[src/rtl/noc_pkg.sv]
// Shared router types: output-port direction codes, requester FSM states and header field offsets.
package noc_pkg;

    typedef enum logic [2:0] {
        DIR_N    = 3'b000,
        DIR_S    = 3'b001,
        DIR_W    = 3'b010,
        DIR_E    = 3'b011,
        DIR_L    = 3'b100,
        DIR_NONE = 3'b111
    } dir_t;

    typedef enum logic [1:0] {
        IDLE = 2'd0,
        REQ  = 2'd1,
        XFER = 2'd2
    } ipr_state_t;

    localparam int WAIT_CNT_W = 5;

    // Destination X sits in the top bits of the header, destination Y directly below it.
    function automatic int hdr_x_msb(input int flit_w);
        return flit_w - 1;
    endfunction

    function automatic int hdr_y_msb(input int flit_w, input int x_w);
        return flit_w - 1 - x_w;
    endfunction

endpackage

[src/rtl/xy_route_calc.sv]
// Dimension-ordered (X first, then Y) next-hop selection for a flit destination.
module xy_route_calc
    import noc_pkg::*;
#(
    parameter int X_W  = 2,
    parameter int Y_W  = 2,
    parameter int MY_X = 0,
    parameter int MY_Y = 0
) (
    input  logic [X_W-1:0] dest_x,
    input  logic [Y_W-1:0] dest_y,
    output dir_t           dir
);

    localparam logic [X_W-1:0] MY_X_V = X_W'(MY_X);
    localparam logic [Y_W-1:0] MY_Y_V = Y_W'(MY_Y);

    always_comb begin
        if (dest_x > MY_X_V) begin
            dir = DIR_E;
        end else if (dest_x < MY_X_V) begin
            dir = DIR_W;
        end else if (dest_y > MY_Y_V) begin
            dir = DIR_N;
        end else if (dest_y < MY_Y_V) begin
            dir = DIR_S;
        end else begin
            dir = DIR_L;
        end
    end

endmodule

[src/rtl/input_port_requester.sv]
// Input-port requester: flit FIFO, XY next-hop request, grant wait and crossbar issue.
// Optional starvation counter enabled by defining IPR_TIMEOUT_EN.
module input_port_requester
    import noc_pkg::*;
#(
    parameter int FLIT_W      = 32,
    parameter int DEPTH       = 4,
    parameter int X_W         = 2,
    parameter int Y_W         = 2,
    parameter int MY_X        = 0,
    parameter int MY_Y        = 0,
    parameter int TIMEOUT_CYC = 15
) (
    input  logic              clk,
    input  logic              reset,
    input  logic [FLIT_W-1:0] flit_i,
    input  logic              flit_valid_i,
    output logic              flit_ready_o,
    output logic [2:0]        nexthop_addr_o,
    input  logic              grant_n_i,
    input  logic              grant_s_i,
    input  logic              grant_w_i,
    input  logic              grant_e_i,
    input  logic              grant_l_i,
    output logic [FLIT_W-1:0] flit_o,
    output logic              flit_valid_o,
    output logic              change_order_o,
    output logic              starve_o
);

    localparam int PTR_W = $clog2(DEPTH);
    localparam int CNT_W = PTR_W + 1;
    localparam int X_MSB = hdr_x_msb(FLIT_W);
    localparam int Y_MSB = hdr_y_msb(FLIT_W, X_W);
    localparam logic [CNT_W-1:0] FULL_CNT = CNT_W'(DEPTH);

    logic [FLIT_W-1:0] mem [DEPTH];
    logic [PTR_W-1:0]  rd_ptr_reg, wr_ptr_reg;
    logic [CNT_W-1:0]  count_reg, count_next;
    ipr_state_t        state_reg;
    dir_t              nexthop_reg;
    logic [FLIT_W-1:0] flit_reg;
    logic              flit_valid_reg;
    logic              change_order_reg;

    logic              push, pop, grant_match;
    logic [FLIT_W-1:0] head;
    logic [X_W-1:0]    route_x;
    logic [Y_W-1:0]    route_y;
    dir_t              route_dir;

    // A slot being popped this cycle can be refilled, so a full FIFO still accepts during XFER.
    assign flit_ready_o = (count_reg != FULL_CNT) || (state_reg == XFER);
    assign push         = flit_valid_i && flit_ready_o;
    assign pop          = (state_reg == XFER);
    assign count_next   = count_reg + CNT_W'(push) - CNT_W'(pop);
    assign head         = mem[rd_ptr_reg];

    always_ff @(posedge clk) begin
        if (push) begin
            mem[wr_ptr_reg] <= flit_i;
        end
    end

    always_ff @(posedge clk or negedge reset) begin
        if (!reset) begin
            rd_ptr_reg <= '0;
            wr_ptr_reg <= '0;
            count_reg  <= '0;
        end else begin
            if (push) wr_ptr_reg <= wr_ptr_reg + PTR_W'(1);
            if (pop)  rd_ptr_reg <= rd_ptr_reg + PTR_W'(1);
            count_reg <= count_next;
        end
    end

    // During XFER the route is needed for the flit that becomes head after the pop,
    // which is the bypassed input flit when the FIFO is about to drain.
    always_comb begin
        route_x = head[X_MSB -: X_W];
        route_y = head[Y_MSB -: Y_W];
        if (state_reg == XFER) begin
            if (count_reg > CNT_W'(1)) begin
                route_x = mem[rd_ptr_reg + PTR_W'(1)][X_MSB -: X_W];
                route_y = mem[rd_ptr_reg + PTR_W'(1)][Y_MSB -: Y_W];
            end else begin
                route_x = flit_i[X_MSB -: X_W];
                route_y = flit_i[Y_MSB -: Y_W];
            end
        end
    end

    xy_route_calc #(
        .X_W  (X_W),
        .Y_W  (Y_W),
        .MY_X (MY_X),
        .MY_Y (MY_Y)
    ) u_route (
        .dest_x (route_x),
        .dest_y (route_y),
        .dir    (route_dir)
    );

    always_comb begin
        grant_match = 1'b0;
        case (nexthop_reg)
            DIR_N:   grant_match = grant_n_i;
            DIR_S:   grant_match = grant_s_i;
            DIR_W:   grant_match = grant_w_i;
            DIR_E:   grant_match = grant_e_i;
            DIR_L:   grant_match = grant_l_i;
            default: grant_match = 1'b0;
        endcase
    end

    always_ff @(posedge clk or negedge reset) begin
        if (!reset) begin
            state_reg        <= IDLE;
            nexthop_reg      <= DIR_NONE;
            flit_reg         <= '0;
            flit_valid_reg   <= 1'b0;
            change_order_reg <= 1'b0;
        end else begin
            case (state_reg)
                IDLE: begin
                    if (count_reg != '0) begin
                        nexthop_reg <= route_dir;
                        state_reg   <= REQ;
                    end
                end
                REQ: begin
                    if (grant_match) begin
                        state_reg        <= XFER;
                        nexthop_reg      <= DIR_NONE;
                        flit_reg         <= head;
                        flit_valid_reg   <= 1'b1;
                        change_order_reg <= 1'b1;
                    end
                end
                XFER: begin
                    flit_valid_reg   <= 1'b0;
                    change_order_reg <= 1'b0;
                    if (count_next != '0) begin
                        nexthop_reg <= route_dir;
                        state_reg   <= REQ;
                    end else begin
                        state_reg <= IDLE;
                    end
                end
                default: begin
                    state_reg   <= IDLE;
                    nexthop_reg <= DIR_NONE;
                end
            endcase
        end
    end

    assign nexthop_addr_o = nexthop_reg;
    assign flit_o         = flit_reg;
    assign flit_valid_o   = flit_valid_reg;
    assign change_order_o = change_order_reg;

`ifdef IPR_TIMEOUT_EN
    localparam logic [WAIT_CNT_W-1:0] TIMEOUT_VAL = WAIT_CNT_W'(TIMEOUT_CYC);
    logic [WAIT_CNT_W-1:0] wait_cnt_reg;

    always_ff @(posedge clk or negedge reset) begin
        if (!reset) begin
            wait_cnt_reg <= '0;
        end else if (state_reg == REQ && !grant_match) begin
            if (wait_cnt_reg != TIMEOUT_VAL) begin
                wait_cnt_reg <= wait_cnt_reg + WAIT_CNT_W'(1);
            end
        end else begin
            wait_cnt_reg <= '0;
        end
    end

    assign starve_o = (wait_cnt_reg == TIMEOUT_VAL);
`else
    logic unused_timeout;
    assign unused_timeout = (TIMEOUT_CYC != 0);
    assign starve_o       = 1'b0;
`endif

endmodule
[config.mk]
export PLATFORM = asap7
export DESIGN_NAME = input_port_requester
export DESIGN_NICKNAME = d
export VERILOG_FILES = /design/src/rtl/noc_pkg.sv /design/src/rtl/xy_route_calc.sv /design/src/rtl/input_port_requester.sv
export SDC_FILE = /design/constraint.sdc
export NUM_CORES = 1
export LEC_CHECK = 0
export ABC_AREA = 1
export CAP_MARGIN = 20
export CORE_ASPECT_RATIO = 1.4
export CORE_UTILIZATION = 50
export CORNER = TC
export CTS_BUF_LIST = BUFx4_ASAP7_75t_R BUFx8_ASAP7_75t_R BUFx16f_ASAP7_75t_R
export CTS_CLUSTER_SIZE = 30
export DETAILED_ROUTE_END_ITERATION = 16
export DONT_BUFFER_PORTS = 1
export PLACE_DENSITY = 0.72
export SLEW_MARGIN = 20
export SYNTH_ARGS = -nofsm -noshare
export SYNTH_HDL_FRONTEND = slang
export SYNTH_HIERARCHICAL = 1
export SYNTH_MINIMUM_KEEP_SIZE = 0
export SYNTH_SLANG_ARGS = --single-unit
[constraint.sdc]
# times in ps, capacitances in fF
create_clock -name clk -period 930 [get_ports clk]
set_input_delay 186 -clock clk [delete_from_list [all_inputs] [get_ports clk]]
set_output_delay 186 -clock clk [all_outputs]
set_load 10 [all_outputs]
Word-level counts from Yosys, hierarchy flattened

Memory sizes are Yosys's and may differ from the RTL's.
Cells that the tools add are included.

Memories kept: 1
Input bits: 40
Output and inout bits: 39
Bits in registers: 45
Word-level logic and storage cells: 55
Bits in writable memories: 128

Memories:

| memory | words | width | read ports | clocked after Yosys merged registers in | write ports | RTL line                   | RTL |
|---|---|---|---|---|---|---|---|
| mem    | 4     | 32    | 2          | 0                                       | 1           | input_port_requester.sv:37 | `logic [FLIT_W-1:0] mem [DEPTH];` |

Eq/ne operators: 10
Magnitude comparators: 3
Reduce and logical (&&, ||, !) cells: 11
Add/subtract/negate cells: 4
Multiplexer cells: 19

Operators by type and width:

| kind                  | count |
|---|---|
| $mux W3               | 5 |
| $mux W2               | 6 |
| $pmux W3 S3           | 1 |
| $eq A3 B2 Y1 const B  | 2 |
| $pmux W2 S3           | 1 |
| $reduce_and A2 Y1     | 3 |
| $reduce_bool A3 Y1    | 2 |
| $pmux W1 S5           | 1 |
| $add A2 B1 Y2 const B | 2 |
| $gt A2 B1 Y1 const B  | 2 |
| $mux W1               | 4 |
| $ne A2 B2 Y1 const B  | 2 |
| $add A3 B1 Y3         | 1 |
| $eq A3 B1 Y1 const B  | 1 |
| $eq A3 B3 Y1 const B  | 1 |
| $gt A3 B1 Y1 const B  | 1 |
| $logic_not A3 Y1      | 1 |
| $ne A3 B3 Y1 const B  | 1 |
| $reduce_and A3 Y1     | 1 |
| $sub A3 B1 Y3         | 1 |
| $eq A2 B1 Y1 const B  | 1 |
| $eq A2 B2 Y1 const B  | 1 |
| $logic_not A2 Y1      | 1 |
| $ne A2 B1 Y1 const B  | 1 |
| other kinds (4)       | 4 |

Longest topological paths before layout

Gate-level depths: netlist (run 1).
An unclocked memory read counts as a cell.

Depth after elaboration: 9
Depth in mapped cells: 15
Mapped depth without buffers: 13

Hierarchy

Netlist (run 1), hierarchy kept.

By module, submodules not included:

| module               | cells an instance | sequential area each (sq um) | area each (sq um) | times used |
|---|---|---|---|---|
| input_port_requester | 870               | 54.383                       | 119.556           | 1 |
| xy_route_calc        | 5                 | 0.000                        | 0.496             | 1 |

Worst setup path after synthesis (run 1)

Ideal clock, no wire load.

Path type: input to register
From: input flit_valid_i
To: register nexthop_reg[0], in the netlist nexthop_addr_o[0]
Stages: 11
Library setup time: 22.5 ps
Data arrival time: 443.2 ps
Required time: 907.5 ps
Path buffers: 0
Path slack: 464.3 ps
Path through: INVx1 > AND3x1 > INVx1 > AOI21x1 > FAx1 > NAND2x1 > NOR2x1 > INVx1 > AOI21x1 > NOR3x1 > NOR2x1

Longest elaborated chain between the ends: 6

RTL lines:

| what                               | RTL line                    | RTL |
|---|---|---|
| start, declared                    | input_port_requester.sv:17  | `input logic flit_valid_i,` |
| $logic_and A1 B1 Y1                | input_port_requester.sv:54  | `assign push = flit_valid_i && flit_ready_o;` |
| $add A3 B1 Y3                      | input_port_requester.sv:56  | `assign count_next = count_reg + CNT_W'(push) - CNT_W'(pop);` |
| $sub A3 B1 Y3                      | input_port_requester.sv:56  |  |
| $reduce_bool A3 Y1                 | input_port_requester.sv:143 | `if (count_next != '0) begin` |
| $ne A2 B1 Y1 (no source line)      | --                          |  |
| $reduce_and A3 Y1 (no source line) | --                          |  |
| end signal, assigned               | input_port_requester.sv:127 | `nexthop_reg <= route_dir;` |
| end signal, assigned               | input_port_requester.sv:144 | `nexthop_reg <= route_dir;` |
| end, declared                      | input_port_requester.sv:41  | `dir_t nexthop_reg;` |

Every way passes these cells.
A chain may end at the register's enable or synchronous reset.

Worst setup path in the final report (run 1)

From: register count_reg[1]
To: output flit_ready_o

Longest elaborated chain between the ends: 2

RTL lines:

| what                   | RTL line                   | RTL |
|---|---|---|
| start, declared        | input_port_requester.sv:39 | `logic [CNT_W-1:0] count_reg, count_next;` |
| start signal, assigned | input_port_requester.sv:73 | `count_reg <= count_next;` |
| $ne A3 B3 Y1           | input_port_requester.sv:53 | `assign flit_ready_o = (count_reg != FULL_CNT) \|\| (state_reg == XFER);` |
| $logic_or A1 B1 Y1     | input_port_requester.sv:53 |  |
| end, declared          | input_port_requester.sv:18 | `output logic flit_ready_o,` |

Every way passes these cells.

==> impl_metrics.tcl, run 1 <==
set metrics [dict create \
    cts-hold-fix-buffers 0 \
    htreeDepth 4 \
    clock_path_buffers 2 \
    power_mw 1.34 \
    synth_cell_type_count 35 \
    vias_per_cell 6.78 \
    numCtsBuffers 17 \
    fin_crit_ps 486 \
    gp_congestion 0.557 \
    grt_pass1_vias 6674 \
    ys.flop_type "DFFHQNx1" \
    cts_setup_buffers 0 \
    crit_arrival_ps 300 \
    hold_path.class "input port to asynchronous set/reset pin" \
    timing.rr.start "rd_ptr_reg[1]" \
    cts_resized 0 \
    num-nets-final 927 \
    dpl_cell_area_um2 120 \
    syn_inst 875 \
    portBuffers 0 \
    cts-root-buf "BUFx4" \
    regArea_um2 54.4 \
    drt-total-wl_mm 1.92 \
    wl_m2_um 775 \
    regMostFlops "mem" \
    critPathLaunchType "flop" \
    slew_headroom 0.302 \
    die_w_um 15.1 \
    synthTopCellsByArea "DFFHQNx1 31%, DFFASRHQNx1 14%, NAND2x1 12%, NOR2x1 8.0%, OA21x2 6.1%" \
    vias 7002 \
    die_height_um 20.3 \
    yosysWarnings 33 \
    crit_fanout 7 \
    layout-drive-gt1-share 0.228 \
    grt_pass1_wl_mm 3.15 \
    grt_use_total 0.0795 \
    drt_iter0_drc 123 \
    period_share 0.523 \
    dr_wl_m4_um 140 \
    ys_seq_area_frac 0.453 \
    row_count 67 \
    fill_cells 1242 \
    synth_common_cells "166 x NAND2x1, 128 x DFFHQNx1, 110 x NOR2x1, 72 x OA21x2" \
    setup_violations 0 \
    top_layer "M5" \
    antenna_cells 0 \
    ir_worst_vdd_mv 2.19 \
    start_util 0.508 \
    design_area_um2 128 \
    die_area_um2 307 \
    largest_reg_flops 128 \
    fmax_mhz 2060 \
    async_flop_share 0.260 \
    drc 0 \
    grt_max_degree 71 \
    end_kind "primary output" \
    clock_skew_ps 6.70 \
    cts_tree "built" \
    avgSynthCellArea_um2 0.137 \
    rsz0062_at_grt "no" \
    synth_top_area_cell "DFFHQNx1" \
    powerDensity_nw_per_um2 10500 \
    worstPathRequired_ps 744 \
    place_hpwl_mm 1.21 \
    status "finished clean" \
    m3RoutedLength_um 897 \
    holdWs_ps 54.3 \
    yosys_register_bits 173 \
    clkSinkCount 173 \
    antenna_left 0 \
    coreArea_um2 236 \
    ios 79 \
    dr.pass1.iters 4 \
    path_class "flop to primary output" \
    tns_ps 0 \
    max_slew.worst_pin.slew_ps 223 \
    hold_viol 0 \
    grt.overflow.total 0 \
    insertion_delay_ps 107 \
    synth_top_area_frac 0.311 \
    synth.cell_area_um2 120 \
    maxCapViolations 0 \
    critPathLaunch "count_reg[1]" \
    clk_pin_slew_ps 14 \
    maxSlewViolCount 0 \
    multi_input_area_um2 56.5 \
    post_drt_wl_per_cell_um 1.86 \
    yosysMostFrequentCell "NAND2x1" \
    syn_to_final_growth_pct 6.51 \
    p_leak_nw 94.9 \
]
stage by stage:
| stage | instances | util | setup WS, ps |
|---|---|---|---|
| after detailed placement | 1001 | 0.509 | 443 |
| after CTS | 1033 | 0.541 | 441 |
| after floorplan | 919 | - | 464 |
| after global routing | 1033 | 0.541 | 422 |
| final | 1033 | 0.541 | 444 |
| after global placement | 1001 | 0.509 | 450 |
area by class of cell:
class	instances	share of cell area
clock buffers	25	0.0547
clock inverters	7	0.00388
inverters	60	0.0220
multi-input cells	580	0.442
flip-flops and latches	173	0.425
well taps	134	0.0306
tie cells	46	0.0157
repair buffers	8	0.00593
layout by cell type, fill, tap and decap left out, types with 8 or more instances in the layout:
cell,n
AO21x1,56
AO21x2,56
AO32x1,28
AOI21x1,36
BUFx16f,19
DFFASRHQNx1,45
DFFHQNx1,128
INVx1,52
INVx2,8
NAND2x1,166
NOR2x1,110
OA21x2,72
OAI21x1,9
OR2x2,10
TIEHIx1,45
final timing paths:
check,endpoint,slack (ps),depth (start not counted)
max,flit_ready_o,444,3
min,flit_o[26],54,0
max reg2reg,nexthop_addr_o[2],446,12
min reg2reg,mem[3][31],64,2
max in group asynchronous,nexthop_addr_o[2],833,0
min in group clk,mem[3][31],64,2
per-layer routing:
layer  GRT usage  vias to the layer above
M6             0                        0
M5        0.0371                        0
M3         0.155                      274
M7             0                        -
M4        0.0254                       64
M1             -                     2827
M2         0.173                     3837
critical path, cell delays in order (launching register included):
cell         delay (ps)
DFFASRHQNx1          92
NAND2x1              31
NOR2x1               25
NAND2x2              43
power by group:
group          total, mW  switching [mW]  internal (mW)
Sequential         0.504          0.0924          0.412
Combinational      0.584           0.328          0.256
Clock              0.252          0.0896          0.162
cells by family (layout without fill, tap and decap cells):
group                    count (synthesis)  in the layout  share of synthesized area
AND/OR/NAND/NOR                        313            313                      0.237
AO/OA/AOI/OAI                          261            261                      0.225
flip-flops                             173            173                      0.453
buffers and inverters                  120            100                     0.0757
XOR/XNOR                                 5              5                    0.00668
other                                    2             46                   0.000729
adder cells (fa/ha/maj)                  1              1                    0.00170
Note: power is estimated with default switching activity, not from simulation.
==> run 2: changes to the inputs <==
PLACE_DENSITY = 0.74   (was 0.72)
clock period = 420 ps   (was 930 ps; I/O delays follow)
==> impl_metrics.tcl, run 2 (synthesized netlist as in run 1, its figures left out) <==
set metrics [dict create \
    layout_commonest_cell "NAND2x1" \
    timing.rr.start "state_reg[0]" \
    insertion_delay_ps 108 \
    mostFrequentLayoutCells "166 x NAND2x1, 128 x DFFHQNx1, 110 x NOR2x1" \
    antenna_left 0 \
    cts_resized 0 \
    holdPathStages 2 \
    cts-hold-fix-buffers 36 \
    slew_headroom 0.307 \
    regToRegSetupSlack_ps 23 \
    drt_iter0_drc 138 \
    die_height_um 20.3 \
    grt_max_degree 65 \
    grt_use_total 0.0833 \
    fmax_mhz 2510 \
    largest_reg_flops 128 \
    dr.pass1.iters 4 \
    regMostFlops "mem" \
    dr_wl_m4_um 143 \
    setup_violations 0 \
    antenna_cells 0 \
    period_share 0.947 \
    holdWs_ps 4.86 \
    layout-drive-gt1-share 0.273 \
    vias 7303 \
    row_count 67 \
    cts-root-buf "BUFx4" \
    critPathLaunchType "flop" \
    hold_viol 0 \
    numCtsBuffers 17 \
    die_w_um 15.1 \
    powerDensity_nw_per_um2 22500 \
    place_hpwl_mm 1.27 \
    end_kind "primary output" \
    wl_m2_um 791 \
    cts_tree "built" \
    hold_path.class "input port to flop" \
    num-nets-final 982 \
    clkSinkCount 173 \
    path_cells "NAND2x1, NOR2x1, NAND2x2, BUFx3" \
    portBuffers 0 \
    grt.overflow.total 0 \
    cpPeakStageDelay_ps 91 \
    cp-endpoint "flit_ready_o" \
    drt-total-wl_mm 2.02 \
    reg2regPathDepth 12 \
    p_leak_nw 99.7 \
    rsz0062_at_grt "no" \
    gp_congestion 0.552 \
    worst_slack_ps 22.4 \
    post_drt_wl_per_cell_um 1.86 \
    coreArea_um2 236 \
    maxSlewViolCount 0 \
    crit_fanout 7 \
    reg2reg_to "nexthop_addr_o[0]" \
    clock_skew_ps 7.75 \
    cts_setup_buffers 0 \
    clock_path_buffers 2 \
    post-place-ws_ps 27.4 \
    status "finished clean" \
    grt_pass1_vias 6896 \
    crit_arrival_ps 314 \
    fin_crit_ps 398 \
    grt_pass1_wl_mm 3.29 \
    ir_worst_vdd_mv 6.06 \
    maxCapViolations 0 \
    worstPathRequired_ps 336 \
    critPathLaunch "count_reg[1]" \
    critPathSlowestCell "DFFASRHQNx1" \
    drc 0 \
    htreeDepth 4 \
    vias_per_cell 6.71 \
    tns_ps 0 \
    worstHoldStart "flit_i[18]" \
    m3RoutedLength_mm 1.02 \
    ios 79 \
    path_class "flop to primary output" \
    start_util 0.508 \
    max_slew.worst_pin.slew_ps 222 \
    syn_to_final_growth_pct 9.91 \
    die_area_um2 307 \
    clk_pin_slew_ps 14 \
]
## run 2: cell count changes in the layout (fill, tap and decap cells not counted), moves of 2 or more
| cell | previous run | this run |
|---|---|---|
| BUFx6f | 1 | 5 |
| BUFx2 | 0 | 46 |
| BUFx3 | 7 | 10 |
| BUFx10 | 0 | 2 |
| BUFx8 | 4 | 6 |
| BUFx16f | 19 | 16 |
| BUFx4 | 2 | 4 |
## run 2: worst min path at each step
stage,to
global route,mem[2][31]
global placement,flit_o[27]
detailed placement,flit_o[27]
floorplan,nexthop_addr_o[0]
CTS,mem[0][18]
finish,mem[0][18]
## run 2: power by group
part / leakage (nW) / switching [mW] / internal (mW)
clock network: 10.5 / 0.194 / 0.333
registers: 37.0 / 0.205 / 0.912
logic: 52.2 / 0.745 / 0.583
total: 99.7 / 1.14 / 1.83
## run 2: metrics by stage
stage | util | area, µm² | std cells | power [mW]
after CTS | 0.555 | 131 | 1078 | 2.98
after floorplan | - | 122 | 919 | 2.39
after global placement | 0.514 | 122 | 1010 | 2.43
after detailed placement | 0.514 | 122 | 1010 | 2.44
final | 0.558 | 132 | 1088 | 2.97
after global routing | 0.558 | 132 | 1088 | 3.08
## run 2: worst max-delay path: cells and delay by family (launching register included)
kind                   cells  cell delay (ps)
flip-flops                 1               91
buffers and inverters      1               34
AND/OR/NAND/NOR            3               80
## run 2: layer usage
metal,GRT usage,vias up,part of all wire
M7,0,-,0
M3,0.173,303,0.50
M2,0.180,4000,0.39
M6,0,0,0
M1,-,2937,-
M5,0.0284,0,0.035
M4,0.0244,63,0.071
## run 2: area by class of cell
| cell class | count | area, µm² |
|---|---|---|
| clock inverters | 6 | 0.379 |
| well taps | 134 | 3.91 |
| multi-input cells | 580 | 56.5 |
| repair buffers | 63 | 5.37 |
| clock buffers | 26 | 6.59 |
| fillers | 1249 | 104 |
| tie cells | 46 | 2.01 |
| inverters | 60 | 2.81 |
| flip-flops and latches | 173 | 54.4 |
==> run 3: changes to the inputs <==
PLACE_DENSITY = 0.77   (was 0.74)
==> impl_metrics.tcl, run 3 (synthesized netlist as in run 1, its figures left out) <==
set metrics [dict create \
    max_slew.worst_pin.slew_ps 225 \
    setup_violations 0 \
    cpPeakStageDelay_ps 93 \
    rsz0062_at_grt "no" \
    grt.overflow.total 0 \
    reg2reg_to "nexthop_addr_o[0]" \
    critPathSlowestCell "DFFASRHQNx1" \
    worstPathRequired_ps 336 \
    numCtsBuffers 17 \
    largest_reg_flops 128 \
    finalNonFillerCells 1106 \
    fmax_mhz 2510 \
    slew_headroom 0.296 \
    clk_pin_slew_ps 15 \
    layout_commonest_cell "NAND2x1" \
    mostFrequentLayoutCells "166 x NAND2x1, 128 x DFFHQNx1, 110 x NOR2x1" \
    insertion_delay_ps 109 \
    cts_setup_buffers 0 \
    gp_congestion 0.553 \
    vias_per_cell 6.69 \
    path_class "flop to primary output" \
    p_leak_nw 102 \
    dp.cells 1010 \
    fin_crit_ps 398 \
    worst_slack_ps 22.3 \
    post_drt_wl_per_cell_um 1.83 \
    maxSlewViolCount 0 \
    clock_path_buffers 2 \
    clkSinkCount 173 \
    grt_max_degree 67 \
    place_hpwl_mm 1.28 \
    htreeDepth 4 \
    antenna_left 0 \
    worstHoldStart "flit_i[22]" \
    regMostFlops "mem" \
    cts-root-buf "BUFx4" \
    timing.rr.start "state_reg[1]" \
    antenna_cells 0 \
    hold_path.class "input port to flop" \
    period_share 0.947 \
    row_count 67 \
    ir_worst_vdd_mv 5.87 \
    drc 0 \
    power_mw 3.00 \
    grt_pass1_wl_mm 3.33 \
    ios 79 \
    critPathLaunch "count_reg[1]" \
    tns_ps 0 \
    coreArea_um2 236 \
    die_w_um 15.1 \
    cts_tree "built" \
    clock_skew_ps 8.19 \
    crit_fanout 7 \
    powerDensity_nw_per_um2 22400 \
    portBuffers 0 \
    cp-endpoint "flit_ready_o" \
    status "finished clean" \
    post-place-ws_ps 32.2 \
    grt_use_total 0.0833 \
    maxCapViolations 0 \
    vias 7401 \
    drt-total-wl_mm 2.02 \
    end_kind "primary output" \
    num-nets-final 1000 \
    start_util 0.508 \
    layout-drive-gt1-share 0.286 \
    syn_to_final_growth_pct 11.4 \
    dr.pass1.iters 3 \
    grt_pass1_vias 7052 \
    regToRegSetupSlack_ps 31 \
    crit_arrival_ps 314 \
    path_cells "NAND2x1, NOR2x1, NAND2x2, BUFx3" \
    die_height_um 20.3 \
    drt_iter0_drc 81 \
    reg2regPathDepth 11 \
    die_area_um2 307 \
    hold_viol 0 \
    critPathLaunchType "flop" \
]
## run 3: cell types whose count changed in the layout (fill, tap and decap cells not counted)
cell,previous run,this run
BUFx8,6,1
INVx3,4,3
BUFx10,2,1
BUFx6f,5,10
BUFx3,10,6
INVx6,0,1
BUFx16f,16,18
CKINVDCx5p33,0,1
BUFx4,4,2
BUFx2,46,64
INVx5,1,5
## run 3: through the flow
stage                     hold WS (ps)  cell area [µm²]  utilization
after floorplan                   57.3              122            -
after global placement            64.4              122        0.515
after detailed placement          64.5              122        0.515
after CTS                        0.388              133        0.561
after global routing            0.0680              134        0.566
final                             4.86              134        0.566
## run 3: worst min path at each step
stage                        end  depth (start not counted)
6_report              mem[3][22]                          2
5_1_grt                mem[2][2]                          2
4_1_cts               mem[2][25]                          2
3_5_place_dp          flit_o[26]                          0
3_3_place_gp          flit_o[27]                          0
2_1_floorplan  nexthop_addr_o[0]                          0
## run 3: final cells by class
cell class | count | area (µm²)
clock buffers | 21 | 6.15
clock inverters | 11 | 1.15
inverters | 60 | 2.81
flip-flops and latches | 173 | 54.4
multi-input cells | 580 | 56.5
fillers | 1216 | 103
tie cells | 46 | 2.01
repair buffers | 81 | 6.85
well taps | 134 | 3.91
## run 3: power breakdown
group | internal (mW) | switching, mW | total, mW | leakage [nW]
clock | 0.327 | 0.211 | 0.537 | 10.8
combinational | 0.595 | 0.745 | 1.34 | 54.0
sequential | 0.911 | 0.209 | 1.12 | 37.0
## run 3: critical path, delay by kind of cell (launching register included)
family	cells	cell delay [ps]
buffers and inverters	1	33
DFF	1	93
and+or+nand+nor	3	79
## run 3: what timing repair did
item                                    in CTS  in global routing
hold endpoints to repair                   174                 26
hold buffers                                47                 17
resized for setup                            0                  0
endpoints found under the setup margin       0                  0
## run 3: metal layers
layer	share of wire	wire length, µm	track usage	up-vias
M1	-	-	-	2973
M2	0.39	792	0.183	4079
M3	0.51	1030	0.172	288
M4	0.069	139	0.0251	61
M5	0.032	64	0.0255	0
M6	0	0	0	0
M7	0	0	0	-
